===== config.mk =====
export PLATFORM = ihp-sg13g2
export DESIGN_NAME = cabac_ctx_bank
export DESIGN_NICKNAME = d
export VERILOG_FILES = /design/src/rtl/cabac_ctx_bank.sv
export SDC_FILE = /design/constraint.sdc
export NUM_CORES = 1
export LEC_CHECK = 0
export CAP_MARGIN = 5
export CORE_MARGIN = 20
export CORE_UTILIZATION = 55
export DETAILED_ROUTE_END_ITERATION = 6
export DONT_BUFFER_PORTS = 1
export PLACE_DENSITY_LB_ADDON = 0.12
export SLEW_MARGIN = 20
export SYNTH_ARGS = -nofsm -noshare
export SYNTH_HDL_FRONTEND = slang
export SYNTH_SLANG_ARGS = --single-unit

===== constraint.sdc =====
create_clock -name clk -period 2.75 [get_ports clk]
set_input_delay 0.55 -clock clk [delete_from_list [all_inputs] [get_ports clk]]
set_output_delay 0.55 -clock clk [all_outputs]
set_load 0.02 [all_outputs]

===== src/rtl/cabac_ctx_bank.sv =====
// CABAC context-model bank with a pipelined HEVC init engine
// and a single-slot shadow copy for entry-point save/restore.
module cabac_ctx_bank #(
  parameter int CTX_COUNT = 16,
  parameter int IDX_W = 4
) (
  input  logic             clk,
  input  logic             rst_n,
  input  logic             i_init_start,
  input  logic [5:0]       i_slice_qp,
  input  logic [1:0]       i_init_type,
  output logic [IDX_W+1:0] o_tbl_addr,
  output logic             o_tbl_rd,
  input  logic [7:0]       i_tbl_data,
  output logic             o_init_busy,
  output logic             o_init_done,
  input  logic [IDX_W-1:0] i_ctx_idx,
  output logic [6:0]       o_ctx_state,
  input  logic             i_upd_en,
  input  logic [6:0]       i_upd_state,
  input  logic             i_save,
  input  logic             i_restore,
  output logic             o_shadow_valid
);

  typedef enum logic [1:0] {IDLE, RUN, DONE} state_t;

  localparam logic [IDX_W:0]   CNT  = (IDX_W+1)'(CTX_COUNT);
  localparam logic [IDX_W-1:0] LAST = IDX_W'(CTX_COUNT-1);

  state_t state, state_nxt;

  logic [IDX_W:0]   rd_cnt;
  logic [5:0]       qp;
  logic [1:0]       itype;
  logic             vld1, vld2, vld3;
  logic [IDX_W-1:0] idx1, idx2, idx3;
  logic signed [7:0]  m_in, n_in, m2, n2, n3;
  logic signed [12:0] m_x, q_x, prod, p3, n_x, sum;
  logic [7:0]       hi5;
  logic [6:0]       pre, init_state;
  logic             busy, rd, last_wr, act;
  logic             idx_ok, rest_ok, upd_ok, save_ok;

  logic [6:0] bank   [CTX_COUNT];
  logic [6:0] shadow [CTX_COUNT];

  assign busy    = (state == RUN);
  assign rd      = busy && (rd_cnt < CNT);
  assign last_wr = vld3 && (idx3 == LAST);
  assign act     = !busy && !i_init_start;
  assign idx_ok  = ({1'b0, i_ctx_idx} < CNT);
  assign rest_ok = act && i_restore && o_shadow_valid;
  assign upd_ok  = act && !rest_ok && i_upd_en && idx_ok;
  assign save_ok = act && !rest_ok && i_save;

  // initValue -> slope/offset, then product, then clipped state
  assign hi5  = {4'b0, i_tbl_data[7:4]} * 8'd5;
  assign m_in = $signed(hi5 - 8'd45);
  assign n_in = $signed({1'b0, i_tbl_data[3:0], 3'b000} - 8'd16);
  assign m_x  = {{5{m2[7]}}, m2};
  assign q_x  = {7'b0, qp};
  assign prod = m_x * q_x;
  assign n_x  = {{5{n3[7]}}, n3};
  assign sum  = (p3 >>> 4) + n_x;

  always_comb begin
    if (sum < 13'sd1)        pre = 7'd1;
    else if (sum > 13'sd126) pre = 7'd126;
    else                     pre = sum[6:0];
  end

  // pre<=63 maps to 63-pre (MPS 0), otherwise pre-64 (MPS 1)
  assign init_state = pre[6] ? {pre[5:0], 1'b1}
                             : {~pre[5:0], 1'b0};

  always_ff @(posedge clk or negedge rst_n) begin
    if (!rst_n) state <= IDLE;
    else        state <= state_nxt;
  end

  always_comb begin
    state_nxt = state;
    unique case (state)
      IDLE:    if (i_init_start) state_nxt = RUN;
      RUN:     if (!i_init_start && last_wr) state_nxt = DONE;
      DONE:    if (i_init_start) state_nxt = RUN;
      default: state_nxt = IDLE;
    endcase
  end

  always_comb begin
    o_init_busy = busy;
    o_init_done = (state == DONE);
    o_tbl_rd    = rd;
    o_tbl_addr  = rd ? {itype, rd_cnt[IDX_W-1:0]} : '0;
  end

  always_ff @(posedge clk or negedge rst_n) begin
    if (!rst_n) begin
      rd_cnt <= '0;
      qp     <= '0;
      itype  <= '0;
      vld1   <= 1'b0;
      vld2   <= 1'b0;
      vld3   <= 1'b0;
      idx1   <= '0;
      idx2   <= '0;
      idx3   <= '0;
      m2     <= '0;
      n2     <= '0;
      n3     <= '0;
      p3     <= '0;
    end else if (i_init_start) begin
      rd_cnt <= '0;
      qp     <= (i_slice_qp > 6'd51) ? 6'd51 : i_slice_qp;
      itype  <= (i_init_type == 2'd3) ? 2'd2 : i_init_type;
      vld1   <= 1'b0;
      vld2   <= 1'b0;
      vld3   <= 1'b0;
    end else begin
      if (rd) rd_cnt <= rd_cnt + (IDX_W+1)'(1);
      vld1 <= rd;
      idx1 <= rd_cnt[IDX_W-1:0];
      vld2 <= vld1;
      idx2 <= idx1;
      m2   <= m_in;
      n2   <= n_in;
      vld3 <= vld2;
      idx3 <= idx2;
      p3   <= prod;
      n3   <= n2;
    end
  end

  always_ff @(posedge clk or negedge rst_n) begin
    if (!rst_n)            o_shadow_valid <= 1'b0;
    else if (i_init_start) o_shadow_valid <= 1'b0;
    else if (save_ok)      o_shadow_valid <= 1'b1;
  end

  // storage carries no reset; contents are meaningless until init
  always_ff @(posedge clk) begin
    if (vld3)         bank[idx3] <= init_state;
    else if (rest_ok) bank <= shadow;
    else if (upd_ok)  bank[i_ctx_idx] <= i_upd_state;
    if (save_ok) begin
      for (int k = 0; k < CTX_COUNT; k++) begin
        shadow[k] <= (upd_ok && i_ctx_idx == IDX_W'(k))
                   ? i_upd_state : bank[k];
      end
    end
  end

  assign o_ctx_state = idx_ok ? bank[i_ctx_idx] : '0;

endmodule


==> results.rst, run 1 <==
.. list-table::
   :header-rows: 1

   * - Metric
     - Value
   * - CTS clk-pin slew, worst paths
     - about 0.030 ns
   * - Number of tap cells added at floorplan
     - 0
   * - Buffer depth of the longest clock path
     - 3
   * - Proportion of total power due to net switching
     - 0.242
   * - Minimum clock period after layout
     - ~2.5 ns
   * - # port buffers
     - 0
   * - Achievable clock frequency
     - around 400 MHz
   * - Number of register bits inferred by synthesis
     - 281
   * - Worst slack on hold paths
     - 0.253 ns
   * - Die Width
     - between 200 and 300 um
   * - Unrepaired setup endpoints after global routing
     - false
   * - Metal3 WL post-DR
     - slightly above 30000 um
   * - Number of cell rows
     - 63
   * - Starting Density
     - 0.565
   * - Dominant combinational cell family by area after synthesis
     - compound AO/OA/AOI/OAI gates
   * - Synth top cells by count
     - sg13g2_o21ai_1 (311), sg13g2_dfrbpq_1 (281), sg13g2_buf_1 (229)
   * - Inserted Diodes
     - 0
   * - Final global-route overflow total
     - 0
   * - Total count of hold-check failures in the final report
     - 0
   * - Largest stage delay, worst path
     - about 0.27 ns
   * - Sequential fraction of the synthesis area
     - 0.419
   * - Cell count of the worst reg-to-reg path
     - 16
   * - Worst-case vdd ir drop
     - around 11000 uV
   * - Fraction of the mapped netlist area in simple logic gates
     - 0.154
   * - Most frequent cell after synthesis
     - sg13g2_o21ai_1
   * - Internal power
     - ~9.7 mW
   * - Routed vias
     - 15339
   * - Hold EP
     - vld2$_DFF_PN0_
   * - Portion of total power attributed to combinational logic
     - 0.206
   * - Crit Path Max Fanout
     - 8
   * - Rel. slew slack
     - 0.739
   * - Share of the synthesized area in compound gates (AO/OA/AOI/OAI)
     - 0.189
   * - Insertion delay of the later-clocked pin in the worst-skew pair
     - 0.31 ns
   * - Reg-to-reg setup timing slack
     - 0.26 ns
   * - Post-synthesis average cell area
     - 15.7 um2
   * - Max-slew violation total from the final report
     - 0
   * - Die height
     - around 280 um
   * - Portion of synthesized cell area occupied by the leading cell type
     - 0.419
   * - Synth Instances
     - approximately 2100
   * - Sequential power share
     - 0.506
   * - Xor/xnor cell area share of the yosys netlist
     - 0.0323
   * - Netlist Area Pre-Place
     - 32800 um2
   * - Top cell family by delay on the critical path
     - compound AO/OA/AOI/OAI gates
   * - Critical Path End Type
     - flip-flop
   * - Hold Crit Start
     - vld1$_DFF_PN0_
   * - Number of buffer and inverter stages on the critical path
     - 3
   * - Total negative setup slack
     - 0 ns
   * - Die ar.
     - slightly above 80000 um2
   * - Net Sw Power
     - between 3 and 4 mW
   * - Top cells by area in the synthesized netlist
     - sg13g2_dfrbpq_1 (42%), sg13g2_o21ai_1 (8.6%), sg13g2_mux2_1 (7.8%)
   * - Max-fanout violation count
     - 0
   * - Data arrival time of the critical path
     - ~2.7 ns
   * - Fraction of layout cells with a size suffix above 1
     - 0.0405
   * - Dominant register cell in the synthesized netlist
     - sg13g2_dfrbpq_1
   * - Overall Global Routing Usage
     - 0.113
   * - Antenna violation net count after detailed routing
     - 0
   * - Outcome
     - finished, final reports clean
   * - Overall Power
     - between 10 and 15 mW
   * - Largest net degree at the start of global routing
     - just over 80
   * - Total Metal4 wirelength after detailed routing
     - 4950 um
   * - Power density cells
     - 360 nW/um2
   * - Placer Congestion
     - around 0.52
   * - Cell depth of the worst min-delay path
     - 1
   * - Number of setup violations in the final report
     - 0
   * - Total length of routed wires
     - 70900 um
   * - Number of DRC violations after detailed routing
     - 0
   * - Number of max-cap violations
     - 0
   * - Worst-path cell chain
     - buf_2 > and2_1 > xnor2_1 > xnor2_1 > mux2_1 > a22oi_1 > nor2_1 > a22oi_1 > buf_2 > buf_1 > a21oi_1 > nor3_1 > a21o_1 > a22oi_1 > xnor2_1 > o21ai_1
   * - Number of antenna violations at the first check in global routing
     - 0
   * - Setup clock skew after layout
     - around 0.012 ns
   * - Clock tree from TritonCTS
     - done
   * - Layout-stage area growth over the synthesis result
     - 7.75%
   * - Number of fill cells in the layout
     - approximately 3000
   * - Slew at the pin closest to its max-slew limit
     - ~0.65 ns
   * - Vias in the first global route
     - 14571
   * - Part of the total power dissipated in the clock network
     - 0.287
   * - Post-detailed-route wirelength per cell
     - approximately 31 um
   * - Cell taking the most area after synthesis
     - sg13g2_dfrbpq_1
   * - Lkg Pwr
     - around 1600 nW
   * - Warnings, synthesis
     - 1
   * - CTS root buf
     - sg13g2_buf_8
   * - Number of H-tree levels
     - 3
   * - Hold WC Path Type
     - reg2reg
   * - Multiplexer share of the synthesized area
     - 0.120
   * - Core Area
     - just under 60000 um2
   * - Capturing point of the worst reg2reg path
     - p3[8]$_DFFE_PN0N_
   * - Metal2 Routed Length
     - approximately 35000 um
   * - Detailed Place HPWL
     - 52000 um
   * - Number of buffers added by the clock tree synthesis step
     - 45
   * - Number of DRC violations after detailed-routing iteration 0
     - between 1000 and 1500
   * - DR vias/cell
     - between 6 and 7
   * - Tcrit/Tclk final
     - 0.907
   * - Kind of start point of the critical path
     - flip-flop
   * - Critical path start-end classification
     - reg2reg
   * - Worst r2r src
     - qp[1]$_DFFE_PN0P_
   * - Data required time at the worst endpoint
     - between 2 and 3 ns
   * - Slowest library cell on the worst path
     - sg13g2_dfrbpq_1
   * - Length of the first detailed-routing pass in iterations
     - 5
   * - IO Pins
     - 50
   * - Count of distinct cell types in the synthesized netlist
     - 40
   * - First-pass GRT wire length
     - roughly 110000 um
   * - Final-stage net count
     - about 2300
   * - Clock sink count
     - between 200 and 300
metrics by stage:
step           std cells  utilization  setup slack (ns)  area (um2)
2_1_floorplan       2308            -             0.235       34500
3_3_place_gp        2204        0.571             0.269       33200
3_5_place_dp        2204        0.571             0.181       33200
4_1_cts             2255        0.607             0.161       35300
5_1_grt             2269        0.609            0.0153       35400
6_report            2269        0.609             0.256       35400
worst register-to-register path: stages, from the launching register on:
cell	delay [ns]
sg13g2_dfrbpq_1	0.27
sg13g2_buf_2	0.17
sg13g2_and2_1	0.15
sg13g2_xnor2_1	0.11
sg13g2_xnor2_1	0.18
sg13g2_mux2_1	0.25
sg13g2_a22oi_1	0.13
sg13g2_nor2_1	0.08
sg13g2_a22oi_1	0.09
sg13g2_buf_2	0.12
sg13g2_buf_1	0.14
sg13g2_a21oi_1	0.10
sg13g2_nor3_1	0.15
sg13g2_a21o_1	0.15
sg13g2_a22oi_1	0.09
sg13g2_xnor2_1	0.12
sg13g2_o21ai_1	0.08
sequential cells by signal (all words and copies together), names as in the netlist, 5 cells and up:
name,count
rd_cnt,5
p3,9
m2,7
bank,112
n3,5
n2,5
shadow,112
qp,6
layout make-up:
cell class | count | area, um2 | share of cell area
Multi-Input combinational cell | 1498 | 16300 | 0.460
Sequential cell | 281 | 13800 | 0.389
Clock buffer | 50 | 2070 | 0.0586
Tie cell | 224 | 1630 | 0.0459
Timing Repair Buffer | 189 | 1480 | 0.0417
Inverter | 26 | 143 | 0.00405
Clock inverter | 1 | 5.44 | 0.000154
power by group through the flow:
stage,Clock (mW),Combinational (mW),Sequential [mW]
after CTS,3.68,2.57,6.44
after floorplan,0,2.27,6.32
final,3.66,2.63,6.44
after global routing,3.83,2.88,6.49
after detailed placement,0,2.56,6.49
after global placement,0,2.52,6.47
logic make-up (layout without fill, tap and decap cells):
family / Yosys count / in the layout
muxes: 179 / 179
buffers and inverters: 305 / 266
DFF: 281 / 281
other: 1 / 224
AOI/OAI and AO/OA: 642 / 642
and+or+nand+nor: 604 / 604
xor gates and xnor gates: 73 / 73
cell usage in the layout (no fill, tap or decap), types with 24 or more instances in the layout:
| cell type | instances |
|---|---|
| sg13g2_a21oi_1 | 169 |
| sg13g2_a22oi_1 | 131 |
| sg13g2_and2_1 | 48 |
| sg13g2_buf_1 | 163 |
| sg13g2_buf_16 | 41 |
| sg13g2_dfrbpq_1 | 281 |
| sg13g2_inv_1 | 26 |
| sg13g2_mux2_1 | 141 |
| sg13g2_mux4_1 | 35 |
| sg13g2_nand2_1 | 225 |
| sg13g2_nand3_1 | 24 |
| sg13g2_nor2_1 | 69 |
| sg13g2_nor2b_1 | 140 |
| sg13g2_o21ai_1 | 311 |
| sg13g2_tiehi | 224 |
| sg13g2_xnor2_1 | 51 |
how the worst max path moves through the flow:
stage	startpoint	to	cells after the start
5_1_grt	qp[2]$_DFFE_PN0P_	p3[11]$_DFFE_PN0N_	15
3_3_place_gp	m2[1]$_DFFE_PN0N_	p3[10]$_DFFE_PN0N_	14
3_5_place_dp	m2[1]$_DFFE_PN0N_	p3[8]$_DFFE_PN0N_	15
4_1_cts	qp[1]$_DFFE_PN0P_	p3[8]$_DFFE_PN0N_	15
6_report	qp[1]$_DFFE_PN0P_	p3[8]$_DFFE_PN0N_	16
2_1_floorplan	i_ctx_idx[0]	o_ctx_state[0]	5
what timing repair did:
action	4_1_cts	5_1_grt
hold buffers	0	0
setup endpoints to repair	0	4
resized for setup	0	2
setup buffers	0	14
routing by layer:
metal,GRT usage,part of all wire,vias up
Metal1,-,-,7617
Metal2,0.275,0.49,7064
Metal3,0.177,0.44,646
Metal5,0,0.0010,-
Metal4,0.00938,0.070,12
Power figures use the tool's default switching activity.
==> run 2, diff against run 1 <==
--- a/config.mk
+++ b/config.mk
@@ -6,8 +6,10 @@
 export NUM_CORES = 1
 export LEC_CHECK = 0
 export CAP_MARGIN = 5
+export CELL_PAD_IN_SITES_DETAIL_PLACEMENT = 1
+export CELL_PAD_IN_SITES_GLOBAL_PLACEMENT = 1
 export CORE_MARGIN = 20
-export CORE_UTILIZATION = 55
+export CORE_UTILIZATION = 52
 export DETAILED_ROUTE_END_ITERATION = 6
 export DONT_BUFFER_PORTS = 1
 export PLACE_DENSITY_LB_ADDON = 0.12
==> results.rst, run 2 (synthesis results as in run 1) <==
.. list-table::
   :header-rows: 1

   * - Metric
     - Value
   * - Outcome
     - finished, final reports clean
   * - Post-detailed-route wirelength per cell
     - ~35 um
   * - First-pass GRT wire length
     - about 120000 um
   * - Die height
     - 291 um
   * - Data required time at the worst endpoint
     - between 2 and 3 ns
   * - Critical Path End Type
     - flip-flop
   * - Leading cell type in the layout, fill and taps excluded
     - sg13g2_o21ai_1
   * - Number of fill cells in the layout
     - between 4000 and 5000
   * - Hold WC Path Type
     - reg2reg
   * - Vias in the first global route
     - between 15000 and 20000
   * - Cell count of the worst reg-to-reg path
     - 15
   * - Starting Density
     - 0.532
   * - Number of max-cap violations
     - 0
   * - Max-fanout violation count
     - 0
   * - Largest net degree at the start of global routing
     - 83
   * - Layout-stage area growth over the synthesis result
     - 8.03%
   * - Critical path start-end classification
     - reg2reg
   * - Final global-route overflow total
     - 0
   * - Clock tree from TritonCTS
     - done
   * - Metal3 WL post-DR
     - roughly 33000 um
   * - Unrepaired setup endpoints after global routing
     - true
   * - Overall Global Routing Usage
     - 0.120
   * - Inserted Diodes
     - 0
   * - # placed instances
     - ~2200
   * - Total count of hold-check failures in the final report
     - 0
   * - Clock sink count
     - around 280
   * - Placer Congestion
     - 0.492
   * - Buffer depth of the longest clock path
     - 3
   * - Capturing point of the worst reg2reg path
     - p3[10]$_DFFE_PN0N_
   * - Kind of start point of the critical path
     - flip-flop
   * - Instance area after placement
     - about 33000 um2
   * - Die Width
     - between 200 and 300 um
   * - Crit Path Max Fanout
     - 7
   * - Number of standard cells in the final layout excluding fillers
     - 2281
   * - Number of tap cells added at floorplan
     - 0
   * - Number of cell rows
     - 65
   * - Destination of the critical timing path
     - p3[10]$_DFFE_PN0N_
   * - Final-stage net count
     - 2310
   * - Lkg Pwr
     - between 1500 and 2000 nW
   * - Number of buffers added by the clock tree synthesis step
     - 45
   * - Setup clock skew after layout
     - slightly above 0.01 ns
   * - Number of setup violations in the final report
     - 0
   * - Number of antenna violations at the first check in global routing
     - 0
   * - Worst-case vdd ir drop
     - around 4900 uV
   * - Slew at the pin closest to its max-slew limit
     - about 0.57 ns
   * - Worst r2r src
     - qp[2]$_DFFE_PN0P_
   * - Length of the first detailed-routing pass in iterations
     - 5
   * - Data arrival time of the critical path
     - between 2 and 3 ns
   * - Metal2 Routed Length
     - 41200 um
   * - Number of H-tree levels
     - 3
   * - Power density cells
     - ~360 nW/um2
   * - Core Area
     - between 60000 and 70000 um2
   * - Overall Power
     - between 10 and 15 mW
   * - Launch point of the worst path
     - qp[2]$_DFFE_PN0P_
   * - IO Pins
     - 50
   * - DR vias/cell
     - roughly 6.9
   * - CTS root buf
     - sg13g2_buf_8
   * - Minimum clock period after layout
     - about 2.6 ns
   * - Most used cells in the layout excluding fill and tap cells
     - sg13g2_o21ai_1 (311), sg13g2_dfrbpq_1 (281), sg13g2_nand2_1 (226)
   * - Max-slew violation total from the final report
     - 0
   * - Die ar.
     - between 80000 and 90000 um2
   * - Final instance area
     - 35500 um2
   * - Routed vias
     - between 15000 and 20000
   * - Number of DRC violations after detailed routing
     - 0
   * - Achievable clock frequency
     - around 390 MHz
   * - Rel. slew slack
     - 0.771
   * - Total Metal4 wirelength after detailed routing
     - 4910 um
   * - Number of DRC violations after detailed-routing iteration 0
     - between 1000 and 1500
   * - Total length of routed wires
     - 79500 um
   * - Tcrit/Tclk final
     - 0.937
   * - Insertion delay of the later-clocked pin in the worst-skew pair
     - a little over 0.3 ns
   * - Antenna violation net count after detailed routing
     - 0
   * - Fraction of layout cells with a size suffix above 1
     - 0.0399
   * - CTS clk-pin slew, worst paths
     - approximately 0.030 ns
   * - Largest registers
     - bank: 112 flops, shadow: 112 flops, p3: 9 flops
   * - Detailed Place HPWL
     - 58700 um
   * - # port buffers
     - 0
   * - Reg-to-reg setup timing slack
     - roughly 0.17 ns
-- run 2: routing by layer --
layer   global-route usage  vias to the layer above  part of all wire
Metal1                   -                     7653                 -
Metal2               0.310                     7493              0.52
Metal3               0.179                      593              0.42
Metal4             0.00420                        7             0.062
Metal5                   0                        -            0.0011
-- run 2: area by class of cell --
type / instances / area (um2) / share of cell area
multi-input cells: 1498 / 16300 / 0.459
flip-flops and latches: 281 / 13800 / 0.388
clock buffers: 50 / 2070 / 0.0584
repair buffers: 201 / 1580 / 0.0445
tie cells: 224 / 1630 / 0.0458
inverters: 26 / 143 / 0.00404
clock inverters: 1 / 5.44 / 0.000153
-- run 2: metrics by stage --
stage               setup slack [ns]   util  TNS (ns)  hold WS (ns)
finish                         0.174  0.575         0         0.261
global route                 -0.0422  0.575   -0.0564         0.272
CTS                           0.0104  0.572         0         0.265
detailed placement            0.0213  0.538         0         0.258
global placement               0.215  0.538         0         0.249
floorplan                      0.235      -         0         0.246
-- run 2: critical path, stage by stage, from the launching register on --
cell	delay, ns
sg13g2_dfrbpq_1	0.25
sg13g2_buf_1	0.19
sg13g2_nand2_1	0.13
sg13g2_xor2_1	0.13
sg13g2_xnor2_1	0.13
sg13g2_xnor2_1	0.18
sg13g2_xor2_1	0.14
sg13g2_buf_2	0.12
sg13g2_mux2_1	0.18
sg13g2_nand2b_1	0.13
sg13g2_a21o_1	0.13
sg13g2_nand4_1	0.21
sg13g2_mux2_2	0.20
sg13g2_nand3_1	0.07
sg13g2_a22oi_1	0.13
sg13g2_nand3_1	0.11
-- run 2: worst min-delay path by stage --
| stage | cells after the start | end | from | slack, ns |
|---|---|---|---|---|
| 3_5_place_dp | 1 | vld2$_DFF_PN0_ | vld1$_DFF_PN0_ | 0.26 |
| 2_1_floorplan | 1 | vld2$_DFF_PN0_ | vld1$_DFF_PN0_ | 0.25 |
| 6_report | 1 | vld3$_DFF_PN0_ | vld2$_DFF_PN0_ | 0.26 |
| 3_3_place_gp | 1 | vld2$_DFF_PN0_ | vld1$_DFF_PN0_ | 0.25 |
| 5_1_grt | 1 | vld2$_DFF_PN0_ | vld1$_DFF_PN0_ | 0.27 |
| 4_1_cts | 1 | vld3$_DFF_PN0_ | vld2$_DFF_PN0_ | 0.26 |
-- run 2: repair_timing --
item / 4_1_cts / 5_1_grt
endpoints found under the setup margin: 0 / 5
hold endpoints to repair: 0 / 0
hold buffers: 0 / 0
setup buffers: 0 / 22
gates resized for setup: 0 / 1
-- run 2: power by group --
group / total (mW) / internal (mW) / switching (mW)
sequential: 6.47 / 6.16 / 0.312
combinational: 2.76 / 1.11 / 1.64
clock: 3.67 / 2.40 / 1.27
total: 12.9 / 9.67 / 3.23
==> run 3, diff against run 2 <==
--- a/config.mk
+++ b/config.mk
@@ -5,13 +5,15 @@
 export SDC_FILE = /design/constraint.sdc
 export NUM_CORES = 1
 export LEC_CHECK = 0
+export ABC_AREA = 1
+export BUFFER_PORTS_ARGS = -buffer_cell sg13g2_buf_4
 export CAP_MARGIN = 5
 export CELL_PAD_IN_SITES_DETAIL_PLACEMENT = 1
 export CELL_PAD_IN_SITES_GLOBAL_PLACEMENT = 1
 export CORE_MARGIN = 20
-export CORE_UTILIZATION = 52
+export CORE_UTILIZATION = 50
+export CTS_BUF_LIST = sg13g2_buf_2 sg13g2_buf_4 sg13g2_buf_8
 export DETAILED_ROUTE_END_ITERATION = 6
-export DONT_BUFFER_PORTS = 1
 export PLACE_DENSITY_LB_ADDON = 0.12
 export SLEW_MARGIN = 20
 export SYNTH_ARGS = -nofsm -noshare
==> results.rst, run 3 <==
.. list-table::
   :header-rows: 1

   * - Metric
     - Value
   * - Rel. slew slack
     - 0.792
   * - Sequential power share
     - 0.585
   * - Largest registers
     - bank: 112 flops, shadow: 112 flops, p3: 9 flops
   * - CTS root buf
     - sg13g2_buf_8
   * - Fraction of layout cells with a size suffix above 1
     - 0.0667
   * - Global-route Metal4 utilization
     - 0.00938
   * - Length of the first detailed-routing pass in iterations
     - 4
   * - Placer Congestion
     - between 0.5 and 0.6
   * - Max-slew violation total from the final report
     - 0
   * - IO Pins
     - 50
   * - Total length of routed wires
     - 82200 um
   * - Slowest library cell on the worst path
     - sg13g2_inv_1
   * - Slew at the pin closest to its max-slew limit
     - 0.521 ns
   * - Part of the total power dissipated in the clock network
     - 0.168
   * - Number of antenna violations at the first check in global routing
     - 0
   * - Cts-stage hold buffer count
     - 0
   * - Data arrival time of the critical path
     - about 2.1 ns
   * - Max-fanout violation count
     - 0
   * - Insertion delay of the later-clocked pin in the worst-skew pair
     - between 0.3 and 0.4 ns
   * - Tcrit/Tclk final
     - 0.953
   * - Net Sw Power
     - between 4 and 5 mW
   * - Inserted Diodes
     - 0
   * - Die Width
     - approximately 290 um
   * - Starting Density
     - 0.509
   * - Worst slack on hold paths
     - between 0.2 and 0.3 ns
   * - Detailed Place HPWL
     - roughly 64000 um
   * - Synth Instances
     - ~2200
   * - Overall Power
     - 14.4 mW
   * - Number of fill cells in the layout
     - ~4200
   * - Number of tap cells added at floorplan
     - 0
   * - Number of H-tree levels
     - 3
   * - Final global-route overflow total
     - 0
   * - Most used cells in the layout excluding fill and tap cells
     - sg13g2_inv_1 (321), sg13g2_dfrbpq_1 (281), sg13g2_a22oi_1 (254)
   * - Portion of total power attributed to combinational logic
     - 0.246
   * - Final setup margin
     - approximately 0.13 ns
   * - Metal3 usage in global routing
     - 0.207
   * - Number of DRC violations after detailed routing
     - 0
   * - Kind of start point of the critical path
     - input port
   * - Number of standard cells in the final layout excluding fillers
     - between 2000 and 2500
   * - Core Area
     - 59300 um2
   * - Netlist Area Pre-Place
     - between 30000 and 40000 um2
   * - Worst-case setup slack after placement
     - roughly 0.18 ns
   * - Power density cells
     - roughly 430 nW/um2
   * - Most frequent cell after synthesis
     - sg13g2_inv_1
   * - Unrepaired setup endpoints after global routing
     - false
   * - Total negative setup slack
     - 0 ns
   * - Setup clock skew after layout
     - roughly 0.021 ns
   * - Vias in the first global route
     - around 16000
   * - Clock tree from TritonCTS
     - done
   * - Number of register bits inferred by synthesis
     - 281
   * - Post-synthesis average cell area
     - about 14 um2
   * - Number of buffers added by the clock tree synthesis step
     - 45
   * - Warnings, synthesis
     - 1
   * - Cell taking the most area after synthesis
     - sg13g2_dfrbpq_1
   * - Most used routing layer in global routing
     - Metal2
   * - Synth top cells by count
     - sg13g2_inv_1 (320), sg13g2_dfrbpq_1 (281), sg13g2_a22oi_1 (254)
   * - Total area of sequential cells
     - roughly 14000 um2
   * - Buffer depth of the longest clock path
     - 3
   * - First-pass GRT wire length
     - between 100000 and 150000 um
   * - Leading cell type in the layout, fill and taps excluded
     - sg13g2_inv_1
   * - Reg-to-reg setup timing slack
     - approximately 0.31 ns
   * - Lkg Pwr
     - 1500 nW
   * - Crit Path Max Fanout
     - 8
   * - Internal power
     - between 10 and 15 mW
   * - Worst-path cell chain
     - buf_4 > inv_1 > nand2_1 > inv_1 > buf_1 > a22oi_1 > a21oi_1 > or4_1 > buf_4
   * - Number of cell rows
     - 64
   * - Count of distinct cell types in the synthesized netlist
     - 35
   * - Critical Path End Type
     - primary output
   * - Sequential fraction of the synthesis area
     - 0.456
   * - Routed vias
     - around 16000
   * - Layout-stage area growth over the synthesis result
     - 11.0%
   * - Final-stage net count
     - between 2000 and 3000
   * - Top cells by area in the synthesized netlist
     - sg13g2_dfrbpq_1 (46%), sg13g2_a22oi_1 (9.1%), sg13g2_a21oi_1 (7.4%)
   * - # port buffers
     - 49
   * - Outcome
     - finished, final reports clean
   * - CTS clk-pin slew, worst paths
     - approximately 0.03 ns
   * - Metal2 track demand over resource in global routing
     - 0.318
   * - Die height
     - 286 um
   * - Proportion of total power due to net switching
     - 0.289
   * - Dominant register cell in the synthesized netlist
     - sg13g2_dfrbpq_1
   * - Number of setup violations in the final report
     - 0
   * - Hold WC Path Type
     - reg2reg
   * - Largest net degree at the start of global routing
     - 9
   * - Total count of hold-check failures in the final report
     - 0
   * - Number of max-cap violations
     - 0
   * - Die ar.
     - about 82000 um2
   * - Achievable clock frequency
     - between 300 and 400 MHz
   * - DR vias/cell
     - roughly 6.6
   * - Combined area of the multi-input logic cells
     - 12700 um2
   * - Largest stage delay, worst path
     - 0.31 ns
   * - Minimum clock period after layout
     - around 2.6 ns
   * - Post-detailed-route wirelength per cell
     - ~33 um
   * - Critical path start-end classification
     - in2out
   * - Portion of synthesized cell area occupied by the leading cell type
     - 0.456
   * - Overall Global Routing Usage
     - 0.131
   * - Clock sink count
     - around 280
   * - Worst-case vdd ir drop
     - about 23000 uV
   * - # placed instances
     - between 2000 and 2500
   * - Antenna violation net count after detailed routing
     - 0
   * - Number of DRC violations after detailed-routing iteration 0
     - 1224
   * - Data required time at the worst endpoint
     - ~2.2 ns
-- run 3: cell count changes after synthesis, moves of 18 or more --
cell / before / now
sg13g2_inv_1: 25 / 320
sg13g2_mux2_1: 141 / 1
sg13g2_a22oi_1: 131 / 254
sg13g2_nor2b_1: 140 / 25
sg13g2_o21ai_1: 311 / 231
sg13g2_a21oi_1: 169 / 247
sg13g2_a221oi_1: 12 / 54
sg13g2_and2_1: 48 / 7
sg13g2_buf_1: 229 / 192
sg13g2_mux4_1: 35 / 0
sg13g2_nand2_2: 2 / 29
sg13g2_nand3_1: 24 / 44
sg13g2_nor2_1: 69 / 87
-- run 3: kinds of logic after synthesis --
family / count (synthesis) / share of synthesized area
flops: 281 / 0.456
xor+xnor: 60 / 0.0288
simple gates: 461 / 0.124
compound gates: 801 / 0.267
buf+inv: 548 / 0.124
other cells: 1 / 0.000240
mux: 1 / 0.000600
-- run 3: power by group through the flow --
stage | clock network [mW] | logic [mW] | registers (mW)
5_1_grt | 2.59 | 3.93 | 8.57
2_1_floorplan | 0 | 2.55 | 8.06
3_5_place_dp | 0 | 3.48 | 8.51
6_report | 2.43 | 3.56 | 8.46
4_1_cts | 2.43 | 3.50 | 8.46
3_3_place_gp | 0 | 3.34 | 8.48
-- run 3: layer usage --
metal	up-vias	wire, um
Metal1	7945	-
Metal2	7719	39500
Metal3	729	36500
Metal4	9	6190
Metal5	-	85
-- run 3: area by class of cell --
cell class	instances	share of cell area
clock inverters	2	0.000703
flip-flops and latches	281	0.410
repair buffers	283	0.0736
tie cells	224	0.0485
inverters	326	0.0534
multi-input cells	1323	0.379
clock buffers	49	0.0344
-- run 3: final timing paths --
check / depth (start not counted) / end / from
min in group asynchronous: 1 / itype[1]$_DFFE_PN0P_ / rst_n
worst max-delay path: 9 / o_ctx_state[6] / i_ctx_idx[1]
worst max register to register: 18 / p3[12]$_DFFE_PN0N_ / qp[3]$_DFFE_PN0P_
worst min register to register: 1 / vld3$_DFF_PN0_ / vld2$_DFF_PN0_
worst min-delay path: 1 / vld3$_DFF_PN0_ / vld2$_DFF_PN0_
max in group asynchronous: 3 / p3[4]$_DFFE_PN0N_ / rst_n
-- run 3: through the flow --
step,cell area [um2],utilization
final,33600,0.565
after global routing,33600,0.565
after CTS,33500,0.565
after detailed placement,32400,0.545
after global placement,32400,0.545
after floorplan,31800,-
-- run 3: timing repair --
item                       CTS  global route
resized for setup            0             1
setup endpoints to repair    0             3
setup buffers                0             2
-- run 3: worst max-delay path: cells and delay by family --
family / cells / cell delay (ns)
buffers and inverters: 5 / 0.77
AND/OR/NAND/NOR: 2 / 0.39
AO/OA/AOI/OAI: 2 / 0.35
